==> src/rtl/qqspi_arbiter.sv <==
// Two-master round-robin arbiter and address decoder in front of the shared qqspi controller.
// Flash writes and unmapped addresses are answered locally with an error pulse, never reaching SPI.
module qqspi_arbiter #(
  parameter logic [31:0] FLASH_START     = 32'h2000_0000,
  parameter logic [31:0] FLASH_END       = 32'h2100_0000,
  parameter logic [31:0] PSRAM_START     = 32'h8000_0000,
  parameter logic [31:0] PSRAM_BANK_SIZE = 32'h0080_0000
) (
  input  logic        clk,
  input  logic        resetn,
  input  logic        m0_valid,
  input  logic [31:0] m0_addr,
  input  logic [31:0] m0_wdata,
  input  logic [3:0]  m0_wstrb,
  output logic [31:0] m0_rdata,
  output logic        m0_ready,
  output logic        m0_err,
  input  logic        m1_valid,
  input  logic [31:0] m1_addr,
  input  logic [31:0] m1_wdata,
  input  logic [3:0]  m1_wstrb,
  output logic [31:0] m1_rdata,
  output logic        m1_ready,
  output logic        m1_err,
  output logic        mem_valid,
  output logic [22:0] mem_addr,
  output logic [31:0] mem_wdata,
  output logic [3:0]  mem_wstrb,
  output logic        mem_psram,
  output logic [2:0]  mem_ce_ctrl,
  input  logic [31:0] mem_rdata,
  input  logic        mem_ready
);

  localparam logic [31:0] PSRAM_LO_END = PSRAM_START + PSRAM_BANK_SIZE;
  localparam logic [31:0] PSRAM_HI_END = PSRAM_LO_END + PSRAM_BANK_SIZE;

  typedef enum logic [1:0] {S_IDLE, S_BUSY, S_ERR, S_RECOVER} state_t;
  typedef enum logic [1:0] {D_ILLEGAL, D_FLASH, D_PSRAM_LO, D_PSRAM_HI} dec_t;

  function automatic dec_t f_decode(input logic [31:0] addr, input logic [3:0] wstrb);
    dec_t d;
    d = D_ILLEGAL;
    if (addr >= FLASH_START && addr < FLASH_END) begin
      if (wstrb == 4'd0) d = D_FLASH;
    end else if (addr >= PSRAM_START && addr < PSRAM_LO_END) begin
      d = D_PSRAM_LO;
    end else if (addr >= PSRAM_LO_END && addr < PSRAM_HI_END) begin
      d = D_PSRAM_HI;
    end
    return d;
  endfunction

  state_t      r_state;
  logic        r_last;
  logic        r_grant;
  logic [21:0] r_addr;
  logic [31:0] r_wdata;
  logic [3:0]  r_wstrb;
  dec_t        r_dec;

  logic [1:0]  w_pend;
  logic        w_pick;
  logic [31:0] w_addr;
  logic [31:0] w_wdata;
  logic [3:0]  w_wstrb;
  dec_t        w_dec;
  logic        w_busy;
  logic        w_err;
  logic        w_xfer_done;
  logic        w_done;

  // On a tie the master that did not complete last wins; a lone requester always wins.
  assign w_pend  = {m1_valid, m0_valid};
  assign w_pick  = (w_pend == 2'b11) ? ~r_last : w_pend[1];
  assign w_addr  = w_pick ? m1_addr  : m0_addr;
  assign w_wdata = w_pick ? m1_wdata : m0_wdata;
  assign w_wstrb = w_pick ? m1_wstrb : m0_wstrb;
  assign w_dec   = f_decode(w_addr, w_wstrb);

  always_ff @(posedge clk or negedge resetn) begin
    if (!resetn) begin
      r_state <= S_IDLE;
      r_last  <= 1'b1;
      r_grant <= 1'b0;
      r_addr  <= '0;
      r_wdata <= '0;
      r_wstrb <= '0;
      r_dec   <= D_ILLEGAL;
    end else begin
      case (r_state)
        S_IDLE: begin
          if (|w_pend) begin
            r_grant <= w_pick;
            r_addr  <= w_addr[23:2];
            r_wdata <= w_wdata;
            r_wstrb <= w_wstrb;
            r_dec   <= w_dec;
            r_state <= (w_dec == D_ILLEGAL) ? S_ERR : S_BUSY;
          end
        end
        S_BUSY: begin
          if (mem_ready) begin
            r_last  <= r_grant;
            r_state <= S_RECOVER;
          end
        end
        S_ERR: begin
          r_last  <= r_grant;
          r_state <= S_RECOVER;
        end
        default: r_state <= S_IDLE;
      endcase
    end
  end

  // Completion is combinational so the master sees ready in the same cycle as mem_ready.
  assign w_busy      = (r_state == S_BUSY);
  assign w_err       = (r_state == S_ERR);
  assign w_xfer_done = w_busy && mem_ready;
  assign w_done      = w_xfer_done || w_err;

  assign m0_ready = w_done && !r_grant;
  assign m1_ready = w_done &&  r_grant;
  assign m0_err   = w_err  && !r_grant;
  assign m1_err   = w_err  &&  r_grant;
  assign m0_rdata = (w_xfer_done && !r_grant) ? mem_rdata : 32'h0;
  assign m1_rdata = (w_xfer_done &&  r_grant) ? mem_rdata : 32'h0;

  assign mem_valid   = w_busy && !mem_ready;
  assign mem_addr    = {1'b0, r_addr};
  assign mem_wdata   = r_wdata;
  assign mem_wstrb   = r_wstrb;
  assign mem_psram   = w_busy && (r_dec == D_PSRAM_LO || r_dec == D_PSRAM_HI);
  assign mem_ce_ctrl = w_busy ? {r_dec == D_PSRAM_HI, r_dec == D_PSRAM_LO, r_dec == D_FLASH} : 3'b000;

endmodule
==> config.mk <==
export PLATFORM = asap7
export DESIGN_NAME = qqspi_arbiter
export DESIGN_NICKNAME = d
export VERILOG_FILES = /design/src/rtl/qqspi_arbiter.sv
export SDC_FILE = /design/constraint.sdc
export NUM_CORES = 1
export LEC_CHECK = 0
export ABC_AREA = 1
export BUFFER_PORTS_ARGS = -buffer_cell BUFx3_ASAP7_75t_R
export CORE_AREA = 1 1 13.5 13.7
export CORNER = BC
export DETAILED_ROUTE_END_ITERATION = 10
export DIE_AREA = 0 0 14.5 14.7
export GPL_TIMING_DRIVEN = 1
export PLACE_DENSITY = 0.85
export SETUP_SLACK_MARGIN = 5.0
export SLEW_MARGIN = 5
export SYNTH_ARGS = -nofsm -noshare
export SYNTH_HDL_FRONTEND = slang
export SYNTH_SLANG_ARGS = --single-unit
==> constraint.sdc <==
# times in ps, capacitances in fF
create_clock -name clk -period 260 [get_ports clk]
set_input_delay 26 -clock clk [delete_from_list [all_inputs] [get_ports clk]]
set_output_delay 26 -clock clk [all_outputs]
set_load 2 [all_outputs]
==> metrics.md, run 1 <==
| Metric | Value |
|---|---|
| Outcome | `finished clean` |
| Startpoint of the worst setup timing path | `r_state[1]` |
| Final routed wirelength across all metal layers | `~1800 um` |
| Max Root-Sink Buffers | `2` |
| Row count | `46` |
| Reg-to-reg setup timing slack | `between 40 and 50 ps` |
| Root buffer cell | `BUFx4` |
| Via count of the first global-routing pass | `approximately 5600` |
| Num CTS Buffers | `9` |
| Mean post-synth cell area | `0.123 um2` |
| Pins Over Slew Limit | `0` |
| GR Util All Layers | `slightly above 10%` |
| Residual DRC | `0` |
| DP Wirelength | `between 1000 and 1500 um` |
| Most frequent cell on the critical path | `NOR2x1` |
| Final setup violation count | `0` |
| Final Instance Count excl. Fillers | `between 900 and 1000` |
| Routed wirelength normalized by instance count | `approximately 1.9 um` |
| Pin count of the biggest net entering global routing | `~70` |
| H-Tree Level Count | `3` |
| Area growth, synth to finish | `52.3%` |
| Hold Fails Final Rpt | `0` |
| IR Drop Worst-Case VDD | `roughly 6.5 mV` |
| Critical path fanouts, max | `32` |
| Cell area after technology mapping | `about 64 um2` |
| Fmax achieved | `4.10 GHz` |
| Cells on worst reg2reg path | `10` |
| Final global-route overflow total | `0` |
| Termination of the worst setup path | `m1_rdata[5]` |
| Avg Vias per Cell | `between 6 and 7` |
| Multi-input gate area in the final layout | `between 30 and 40 um2` |
| Arrival time of data at the critical path endpoint | `roughly 220 ps` |
| Proportion of layout cells with a drive suffix above 1 | `roughly three fifths` |
| Worst Skew | `2.40 ps` |
| Area of placed instances | `between 90 and 100 um2` |
| Top delay family on crit path | `simple AND/OR/NAND/NOR gates` |
| Worst r2r src | `r_last` |
| Relative slew slack | `slightly above 60%` |
| Max Cap Violations | `0` |
| Combined flip-flop and latch cell area | `~24 um2` |
| First-pass detailed-route iteration total | `3` |
| Gate count of the mapped netlist | `between 500 and 600` |
| Maximum single-stage delay on the critical path | `about 44 ps` |
| Post-synthesis sequential element count | `64` |
| Transition time at the pin with the least slew margin | `~120 ps` |
| Post-placement worst setup slack | `between 40 and 50 ps` |
| Distinct cells, synth | `27` |
| Die outline height | `~15 um` |
| Pleak | `58.9 nW` |
| Via total after detailed routing | `between 5000 and 6000` |
| I/O pin cnt | `just over 300` |
| Sum of negative setup slack | `0 ps` |
| Inst Count DP | `around 950` |
| Number of logic stages on the critical path including buffering | `7` |
| Endpoint kind of the worst setup timing path | `output port` |
| Number of nets in the layout | `~1100` |
| # clock sinks | `64` |
| WP data required | `around 230 ps` |
| Overall die width | `around 15 um` |
| Final estimated routing congestion in global placement | `roughly 0.61` |
| Starting density of the core | `between 40% and 50%` |
| Register clock-pin slew on the reported worst setup and hold paths | `16 ps` |
| Fill count | `~840` |
| Smallest hold slack | `~2.4 ps` |
| Kind of start point of the critical path | `flip-flop` |
| Core area | `~150 um2` |
| Buffers & Inverters on Critical Path | `3` |
| Fin area | `slightly below 100 um2` |
| Wire length of the first global-routing pass | `2800 um` |
| Die outline area | `213 um2` |
| Power Dens Cells | `between 20000 and 30000 mW/mm2` |
| Number of DRC markers after the initial detailed-route iteration | `about 120` |
| Port Buf Inserts | `299` |
| Fin crit period | `around 240 ps` |
| Clock latency on the worst-skew pair | `46 ps` |
| RSZ-0062 raised after global routing | `no` |
| Final worst slack | `around 16 ps` |
| Slowest-stage cell, CP | `DFFASRHQNx1` |
| Final period util | `between 90% and 100%` |
| Endpoint of the worst-slack reg-to-reg timing path | `r_state[1]` |
| Type of the worst min-delay path | `in2reg` |
| CTS tree | `done` |
| Ant diodes | `0` |
| Register area share after synthesis | `a little under two fifths` |
| Critical Setup Path Class | `reg2out` |
| Number of warnings printed during yosys synthesis | `1` |
| Post-detailed-route count of antenna-violating nets | `0` |
| CP cell instances | `INVx1, NOR2x1, NAND2x1, NOR2x1, BUFx5, AND2x2, BUFx3` |
[metal layers]
layer	share of wire [%]	vias to the layer above	global-route usage [%]	wire [um]
M1	-	2306	-	-
M6	0	0	0	0
M3	43	498	18.7	795
M4	12	220	4.15	230
M7	0	-	0	0
M2	34	2938	22.2	626
M5	11	0	6.61	197
[placed cells by master, fill, tap and decap left out, types with 3 or more instances in the layout]
cell	instances
AND2x2	65
DFFASRHQNx1	64
BUFx6f	3
INVx2	3
AOI21x1	6
NAND2x2	9
AND3x1	6
AO22x1	34
OR2x2	36
NAND2x1	41
BUFx12	4
AO21x1	46
OAI21x1	3
INVx1	84
NOR2x2	3
NAND3x1	3
BUFx3	306
BUFx2	19
NOR2x1	18
OA21x2	55
BUFx4	9
TIEHIx1	64
[Yosys cell counts]
cell          n  share of area [%]
NOR3x2        2               0.91
TIELOx1       1              0.068
NOR3x1        2               0.50
AND3x1        6               0.82
XNOR2x2       1               0.25
TIEHIx1       1              0.068
OR3x1         2               0.27
NOR2x2        3               0.68
AOI21x1       6                1.1
INVx3         1               0.11
BUFx3         4               0.54
DFFASRHQNx1  64                 38
OR2x2        36                4.9
INVx2         3               0.27
AO22x1       34                6.9
NOR2x1       18                2.5
AO21x1       46                6.3
BUFx6f        2               0.45
BUFx2        28                3.2
NAND2x2       9                2.0
OA21x2       55                8.7
NAND2x1      41                5.6
AND2x2       65                8.9
INVx1        84                5.7
AND2x4        1               0.23
NAND3x1       3               0.75
OAI21x1       3               0.54
[report_power, final]
part / switching [mW] / internal (mW)
Sequential: 0.0692 / 0.653
Clock: 0.141 / 0.196
Combinational: 0.703 / 0.789
[flip-flops by register name, indices dropped and copies added (netlist names)]
| register | flops |
|---|---|
| r_state | 2 |
| r_addr | 22 |
| r_last | 1 |
| r_grant | 1 |
| mem_wdata | 32 |
| r_dec | 2 |
| mem_wstrb | 4 |
[worst register-to-register path: cells and delay by family, from the launching register on]
family	cells	stage delay, ps
AOI/OAI and AO/OA	3	42
buffers and inverters	3	53
DFF	1	47
and+or+nand+nor	4	60
[area by class of cell]
class | count | share of cell area (%)
Clock buffer | 14 | 1.97
Clock inverter | 2 | 0.194
Inverter | 88 | 4.01
Multi-Input combinational cell | 333 | 34.0
Sequential cell | 64 | 24.8
Tap cell | 92 | 2.74
Tie cell | 65 | 2.91
Timing Repair Buffer | 329 | 29.4
[through the flow]
step	power, mW	utilization [%]
floorplan	1.70	-
global placement	2.20	60.8
detailed placement	2.21	60.8
CTS	2.56	62.7
global route	2.64	63.2
finish	2.55	63.2
[how the worst min path moves through the flow]
stage,start,to,slack (ps),cells past startpoint
5_1_grt,m1_wdata[10],mem_wdata[10],0.2,3
4_1_cts,m1_wdata[14],mem_wdata[14],0.06,3
3_5_place_dp,resetn,r_addr[2],47,1
6_report,m1_wdata[10],mem_wdata[10],2,3
2_1_floorplan,resetn,r_last,0.2,0
3_3_place_gp,resetn,r_addr[2],47,1
[cells by family after synthesis]
kind of cell / count (synthesis) / share of synthesized area, %
and+or+nand+nor: 188 / 28.0
other: 2 / 0.136
xor gates and xnor gates: 1 / 0.250
AOI/OAI and AO/OA: 144 / 23.6
DFF: 64 / 37.8
buffers and inverters: 122 / 10.3
[repair_timing]
action                                 in CTS  in global routing
gates cloned                                0                  0
gates resized for setup                     2                  1
setup endpoints to repair                  64                 64
setup buffers                               1                  1
endpoints found under the hold margin      33                  8
hold buffers                               10                  8
(Power assumes the default switching activity.)
==> run 2: changes to the inputs <==
CORE_AREA = 1 1 13.8 14   (was 1 1 13.5 13.7)
DIE_AREA = 0 0 14.8 15   (was 0 0 14.5 14.7)
PLACE_DENSITY = 0.82   (was 0.85)
==> metrics.md, run 2 (same netlist as run 1, synthesis figures left out) <==
| Metric | Value |
|---|---|
| Residual DRC | `0 (unchanged)` |
| GR Util All Layers | `9.99% (was 10.4%)` |
| # clock sinks | `64 (unchanged)` |
| Critical Setup Path Class | `reg2out (unchanged)` |
| Die outline height | `15 um (was 14.7 um)` |
| Register clock-pin slew on the reported worst setup and hold paths | `15 ps (was 16 ps)` |
| Fin crit period | `245 ps (was 244 ps)` |
| Final estimated routing congestion in global placement | `0.598 (was 0.605)` |
| Core area | `162 um2 (was 155 um2)` |
| Number of nets in the layout | `1063 (unchanged)` |
| Power Dens Cells | `25700 mW/mm2 (was 26100 mW/mm2)` |
| Port Buf Inserts | `299 (unchanged)` |
| Sum of negative setup slack | `0 ps (unchanged)` |
| First-pass detailed-route iteration total | `4 (was 3)` |
| Area growth, synth to finish | `51.9% (was 52.3%)` |
| Overall die width | `14.8 um (was 14.5 um)` |
| Final global-route overflow total | `0 (unchanged)` |
| Pin count of the biggest net entering global routing | `69 (unchanged)` |
| Final standard cell utilization of the core | `60.3% (was 63.2%)` |
| DP Wirelength | `1470 um (was 1440 um)` |
| Endpoint kind of the worst setup timing path | `output port (unchanged)` |
| Max Cap Violations | `0 (unchanged)` |
| Worst Skew | `2.35 ps (was 2.40 ps)` |
| Sum of M3 wire segment lengths after detailed routing | `775 um (was 795 um)` |
| Most frequent standard cell in the layout excluding fill and tap cells | `BUFx3 (unchanged)` |
| Arrival time of data at the critical path endpoint | `219 ps (was 218 ps)` |
| Transition time at the pin with the least slew margin | `162 ps (was 121 ps)` |
| Kind of start point of the critical path | `flip-flop (unchanged)` |
| Root buffer cell | `BUFx4 (unchanged)` |
| Leading cell types in the layout, fill and taps excluded | `BUFx3, INVx1, AND2x2, DFFASRHQNx1, TIEHIx1 (unchanged)` |
| Final routed wirelength across all metal layers | `1850 um (about the same)` |
| Via total after detailed routing | `5951 (was 5962)` |
| Ant diodes | `0 (unchanged)` |
| Inst Count DP | `955 (was 951)` |
| Final period util | `94.1% (was 93.7%)` |
| RSZ-0062 raised after global routing | `no (unchanged)` |
| Starting density of the core | `39.7% (was 41.5%)` |
| CP cell instances | `INVx1, NOR2x1, NAND2x1, NOR2x1, BUFx5, AND2x2, BUFx3 (unchanged)` |
| Final Instance Count excl. Fillers | `988 (was 987)` |
| Number of DRC markers after the initial detailed-route iteration | `153 (was 115)` |
| Relative slew slack | `49.4% (was 62.3%)` |
| Proportion of layout cells with a drive suffix above 1 | `58.2% (about the same)` |
| Type of the worst min-delay path | `in2async (was in2reg)` |
| Die outline area | `222 um2 (was 213 um2)` |
| Largest register FFs | `32 (unchanged)` |
| IR Drop Worst-Case VDD | `5.81 mV (was 6.45 mV)` |
| Pleak | `58.6 nW (was 58.9 nW)` |
| Max Root-Sink Buffers | `2 (unchanged)` |
| Wire length on M4 | `237 um (was 230 um)` |
| Fin area | `97.6 um2 (was 97.9 um2)` |
| Post-detailed-route count of antenna-violating nets | `0 (unchanged)` |
| Outcome | `finished clean (unchanged)` |
| Detailed-routing wirelength on M2 | `621 um (was 626 um)` |
| Overall power after layout | `2.51 mW (was 2.55 mW)` |
| Fill count | `905 (was 836)` |
| Routed wirelength normalized by instance count | `1.87 um (about the same)` |
| H-Tree Level Count | `3 (unchanged)` |
| Maximum single-stage delay on the critical path | `44 ps (about the same)` |
| Row count | `47 (was 46)` |
| Slowest-stage cell, CP | `DFFASRHQNx1 (unchanged)` |
| Area of placed instances | `94.4 um2 (was 94.2 um2)` |
| Most frequent cell on the critical path | `NOR2x1 (unchanged)` |
| Pins Over Slew Limit | `0 (unchanged)` |
| Avg Vias per Cell | `6.02 (was 6.04)` |
| I/O pin cnt | `305 (unchanged)` |
| WP data required | `234 ps (about the same)` |
| Num CTS Buffers | `9 (unchanged)` |
| Critical path fanouts, max | `32 (unchanged)` |
| Wire length of the first global-routing pass | `2800 um (about the same)` |
| Hold Fails Final Rpt | `0 (unchanged)` |
| Final setup violation count | `0 (unchanged)` |
| CTS tree | `done (unchanged)` |
| Via count of the first global-routing pass | `5563 (was 5609)` |
| Clock latency on the worst-skew pair | `45 ps (was 46 ps)` |
| Fmax achieved | `4.09 GHz (was 4.10 GHz)` |
## run 2: changes by cell type in the layout (fill, tap and decap cells not counted), sizes merged
cell  previous run  this run
BUF            343       342
## run 2: stage by stage
| stage | setup slack (ps) | hold slack [ps] |
|---|---|---|
| detailed placement | 41.8 | 41.4 |
| floorplan | 65.5 | 0.208 |
| global route | 5.84 | 0.0785 |
| global placement | 42.8 | 40.7 |
| CTS | 8.99 | 0.0243 |
| finish | 15.4 | 2.85 |
## run 2: metal layers
layer	global-route usage (%)	vias up	part of all wire [%]
M1	-	2305	-
M2	21.8	2951	34
M3	16.6	475	42
M4	4.46	220	13
M5	7.15	0	12
M6	0	0	0
M7	0	-	0
## run 2: path summary, 6_finish.rpt
path	startpoint	end	slack (ps)	cells past startpoint
setup / recovery	r_state[1]	m1_rdata[20]	15	7
hold / removal	resetn	r_addr[6]	3	2
setup reg to reg	r_state[0]	r_addr[16]	24	7
hold reg to reg	r_addr[5]	r_addr[5]	49	2
max in group asynchronous	resetn	r_addr[17]	191	3
min in group clk	m1_wdata[18]	mem_wdata[18]	3	3
## run 2: final cells by class
cell class,count,area [um2],share of cell area [%]
clock buffer,13,1.57,1.61
clock inverter,2,0.146,0.149
inverter,88,3.92,4.02
multi-input combinational,333,33.3,34.1
sequential,64,24.3,24.9
tap,94,2.74,2.81
tie,65,2.84,2.91
timing repair buffer,329,28.8,29.5
## run 2: worst max-delay path, delay by kind of cell, from the launching register on
family        cells  cell delay [ps]
flops             1               44
buf+inv           3               57
simple gates      4               68
## run 2: power by group
part / internal (mW) / switching (mW)
Sequential: 0.653 / 0.0693
Combinational: 0.801 / 0.704
Clock: 0.151 / 0.130
Total: 1.61 / 0.903
## run 2: repair_timing
item	4_1_cts	5_1_grt
setup endpoints to repair	64	64
hold buffers	3	13
setup buffers	1	1
gates resized for setup	2	3
cloned	0	0
hold endpoints to repair	41	13
pin swaps	0	1
==> run 3: changes to the inputs <==
CELL_PAD_IN_SITES_DETAIL_PLACEMENT = 1   (was unset)
CELL_PAD_IN_SITES_GLOBAL_PLACEMENT = 2   (was unset)
CORE_AREA = 1 1 16.9 17.1   (was 1 1 13.8 14)
DIE_AREA = 0 0 17.9 18.1   (was 0 0 14.8 15)
PLACE_DENSITY = 0.91   (was 0.82)
==> metrics.md, run 3 (same netlist as run 1, synthesis figures left out) <==
| Metric | Value |
|---|---|
| Outcome | `finished clean (unchanged)` |
| Port Buf Inserts | `299 (unchanged)` |
| Residual DRC | `0 (unchanged)` |
| Via count of the first global-routing pass | `5932 (was 5563)` |
| Via total after detailed routing | `6120 (was 5951)` |
| DP Wirelength | `1640 um (was 1470 um)` |
| Final estimated routing congestion in global placement | `0.554 (was 0.598)` |
| CTS tree | `done (unchanged)` |
| Overall power after layout | `2.53 mW (was 2.51 mW)` |
| Core area | `252 um2 (was 162 um2)` |
| Hold Fails Final Rpt | `0 (unchanged)` |
| Ant diodes | `0 (unchanged)` |
| Sum of M3 wire segment lengths after detailed routing | `948 um (was 775 um)` |
| Final period util | `94.2% (was 94.1%)` |
| Most frequent cell on the critical path | `NOR2x1 (unchanged)` |
| Worst Skew | `2.91 ps (was 2.35 ps)` |
| I/O pin cnt | `305 (unchanged)` |
| IR Drop Worst-Case VDD | `6.30 mV (was 5.81 mV)` |
| Leading cell types in the layout, fill and taps excluded | `BUFx3, INVx1, AND2x2, DFFASRHQNx1, TIEHIx1 (unchanged)` |
| Critical Setup Path Class | `reg2out (unchanged)` |
| Kind of start point of the critical path | `flip-flop (unchanged)` |
| Max Cap Violations | `0 (unchanged)` |
| Final routed wirelength across all metal layers | `2160 um (was 1850 um)` |
| Type of the worst min-delay path | `in2reg (was in2async)` |
| Smallest hold slack | `2.93 ps (was 2.85 ps)` |
| Number of DRC markers after the initial detailed-route iteration | `53 (was 153)` |
| Clock latency on the worst-skew pair | `47 ps (was 45 ps)` |
| Row count | `59 (was 47)` |
| Final setup violation count | `0 (unchanged)` |
| H-Tree Level Count | `3 (unchanged)` |
| Largest register FFs | `32 (unchanged)` |
| Max Root-Sink Buffers | `2 (unchanged)` |
| Wire length on M4 | `184 um (was 237 um)` |
| RSZ-0062 raised after global routing | `no (unchanged)` |
| Num CTS Buffers | `9 (unchanged)` |
| Root buffer cell | `BUFx4 (unchanged)` |
| Slowest-stage cell, CP | `DFFASRHQNx1 (unchanged)` |
| WP data required | `234 ps (about the same)` |
| Proportion of layout cells with a drive suffix above 1 | `58.9% (was 58.2%)` |
| Fmax achieved | `4.08 GHz (was 4.09 GHz)` |
| Starting density of the core | `25.5% (was 39.7%)` |
| Relative slew slack | `55.8% (was 49.4%)` |
| Routed wirelength normalized by instance count | `2.10 um (was 1.87 um)` |
| Die outline area | `324 um2 (was 222 um2)` |
| First-pass detailed-route iteration total | `3 (was 4)` |
| Endpoint kind of the worst setup timing path | `output port (unchanged)` |
| Overall die width | `17.9 um (was 14.8 um)` |
| Critical path fanouts, max | `32 (unchanged)` |
| Final global-route overflow total | `0 (unchanged)` |
| Transition time at the pin with the least slew margin | `142 ps (was 162 ps)` |
| Sum of negative setup slack | `0 ps (unchanged)` |
| Avg Vias per Cell | `5.96 (was 6.02)` |
| Post-detailed-route count of antenna-violating nets | `0 (unchanged)` |
| Wire length of the first global-routing pass | `3220 um (was 2800 um)` |
| Pin count of the biggest net entering global routing | `69 (unchanged)` |
| Pins Over Slew Limit | `0 (unchanged)` |
| Die outline height | `18.1 um (was 15 um)` |
| Pleak | `59.1 nW (was 58.6 nW)` |
| GR Util All Layers | `7.90% (was 9.99%)` |
| Detailed-routing wirelength on M2 | `785 um (was 621 um)` |
| Area growth, synth to finish | `54.5% (was 51.9%)` |
| Fin crit period | `245 ps (about the same)` |
| Power Dens Cells | `25500 mW/mm2 (was 25700 mW/mm2)` |
| Number of nets in the layout | `1077 (was 1063)` |
| Most frequent standard cell in the layout excluding fill and tap cells | `BUFx3 (unchanged)` |
| CP cell instances | `INVx1, NOR2x1, NAND2x1, NOR2x1, BUFx4f, AND2x2, BUFx3 (was INVx1, NOR2x1, NAND2x1, NOR2x1, BUFx5, AND2x2, BUFx3)` |
| Register clock-pin slew on the reported worst setup and hold paths | `19 ps (was 15 ps)` |
| Maximum single-stage delay on the critical path | `44 ps (about the same)` |
| Arrival time of data at the critical path endpoint | `219 ps (about the same)` |
| # clock sinks | `64 (unchanged)` |
| Final standard cell utilization of the core | `39.4% (was 60.3%)` |
run 3: where the power goes:
group          internal (mW)  switching [mW]
Sequential             0.652          0.0693
Clock                  0.139           0.160
Combinational          0.796           0.713
Total                   1.59           0.942
run 3: worst paths after layout:
check / endpoint / cells after the start / start / slack [ps]
worst max register to register: r_addr[18] / 7 / r_state[0] / 41
min in group asynchronous: r_addr[5] / 2 / resetn / 3
max in group asynchronous: r_last / 2 / resetn / 187
worst min register to register: mem_wdata[4] / 2 / mem_wdata[4] / 49
worst max-delay path: m1_rdata[16] / 7 / r_state[1] / 15
worst min-delay path: mem_wdata[27] / 3 / m1_wdata[27] / 3
run 3: stage by stage:
| stage | setup WS, ps | instance area (um2) | cells |
|---|---|---|---|
| 6_report | 15.0 | 99.3 | 1027 |
| 5_1_grt | 4.13 | 99.3 | 1027 |
| 4_1_cts | 6.79 | 98.4 | 1015 |
| 3_5_place_dp | 41.3 | 94.9 | 977 |
| 3_3_place_gp | 43.0 | 94.9 | 977 |
| 2_1_floorplan | 65.5 | 67.0 | 584 |
run 3: metal layers:
metal / track usage, % / part of all wire [%]
M6: 0 / 0
M2: 16.4 / 36
M7: 0 / 0
M3: 14.5 / 44
M5: 5.16 / 11
M4: 3.23 / 8.5
run 3: critical path, delay by kind of cell (launching register included):
| kind | cells | cell delay [ps] |
|---|---|---|
| buf+inv | 3 | 54 |
| flops | 1 | 44 |
| simple gates | 4 | 66 |
run 3: final cells by class:
class,count,area (um2)
well taps,118,3.44
fillers,1680,153
clock buffers,11,1.33
flip-flops and latches,64,24.3
clock inverters,5,0.467
repair buffers,343,29.7
inverters,88,3.92
tie cells,65,2.84
multi-input cells,333,33.3
run 3: repair_timing:
action,in CTS,in global routing
pin swaps,0,1
cloned,0,0
hold buffers,21,11
endpoints found under the setup margin,64,64
setup buffers,1,1
gates resized for setup,2,0
hold endpoints to repair,45,11
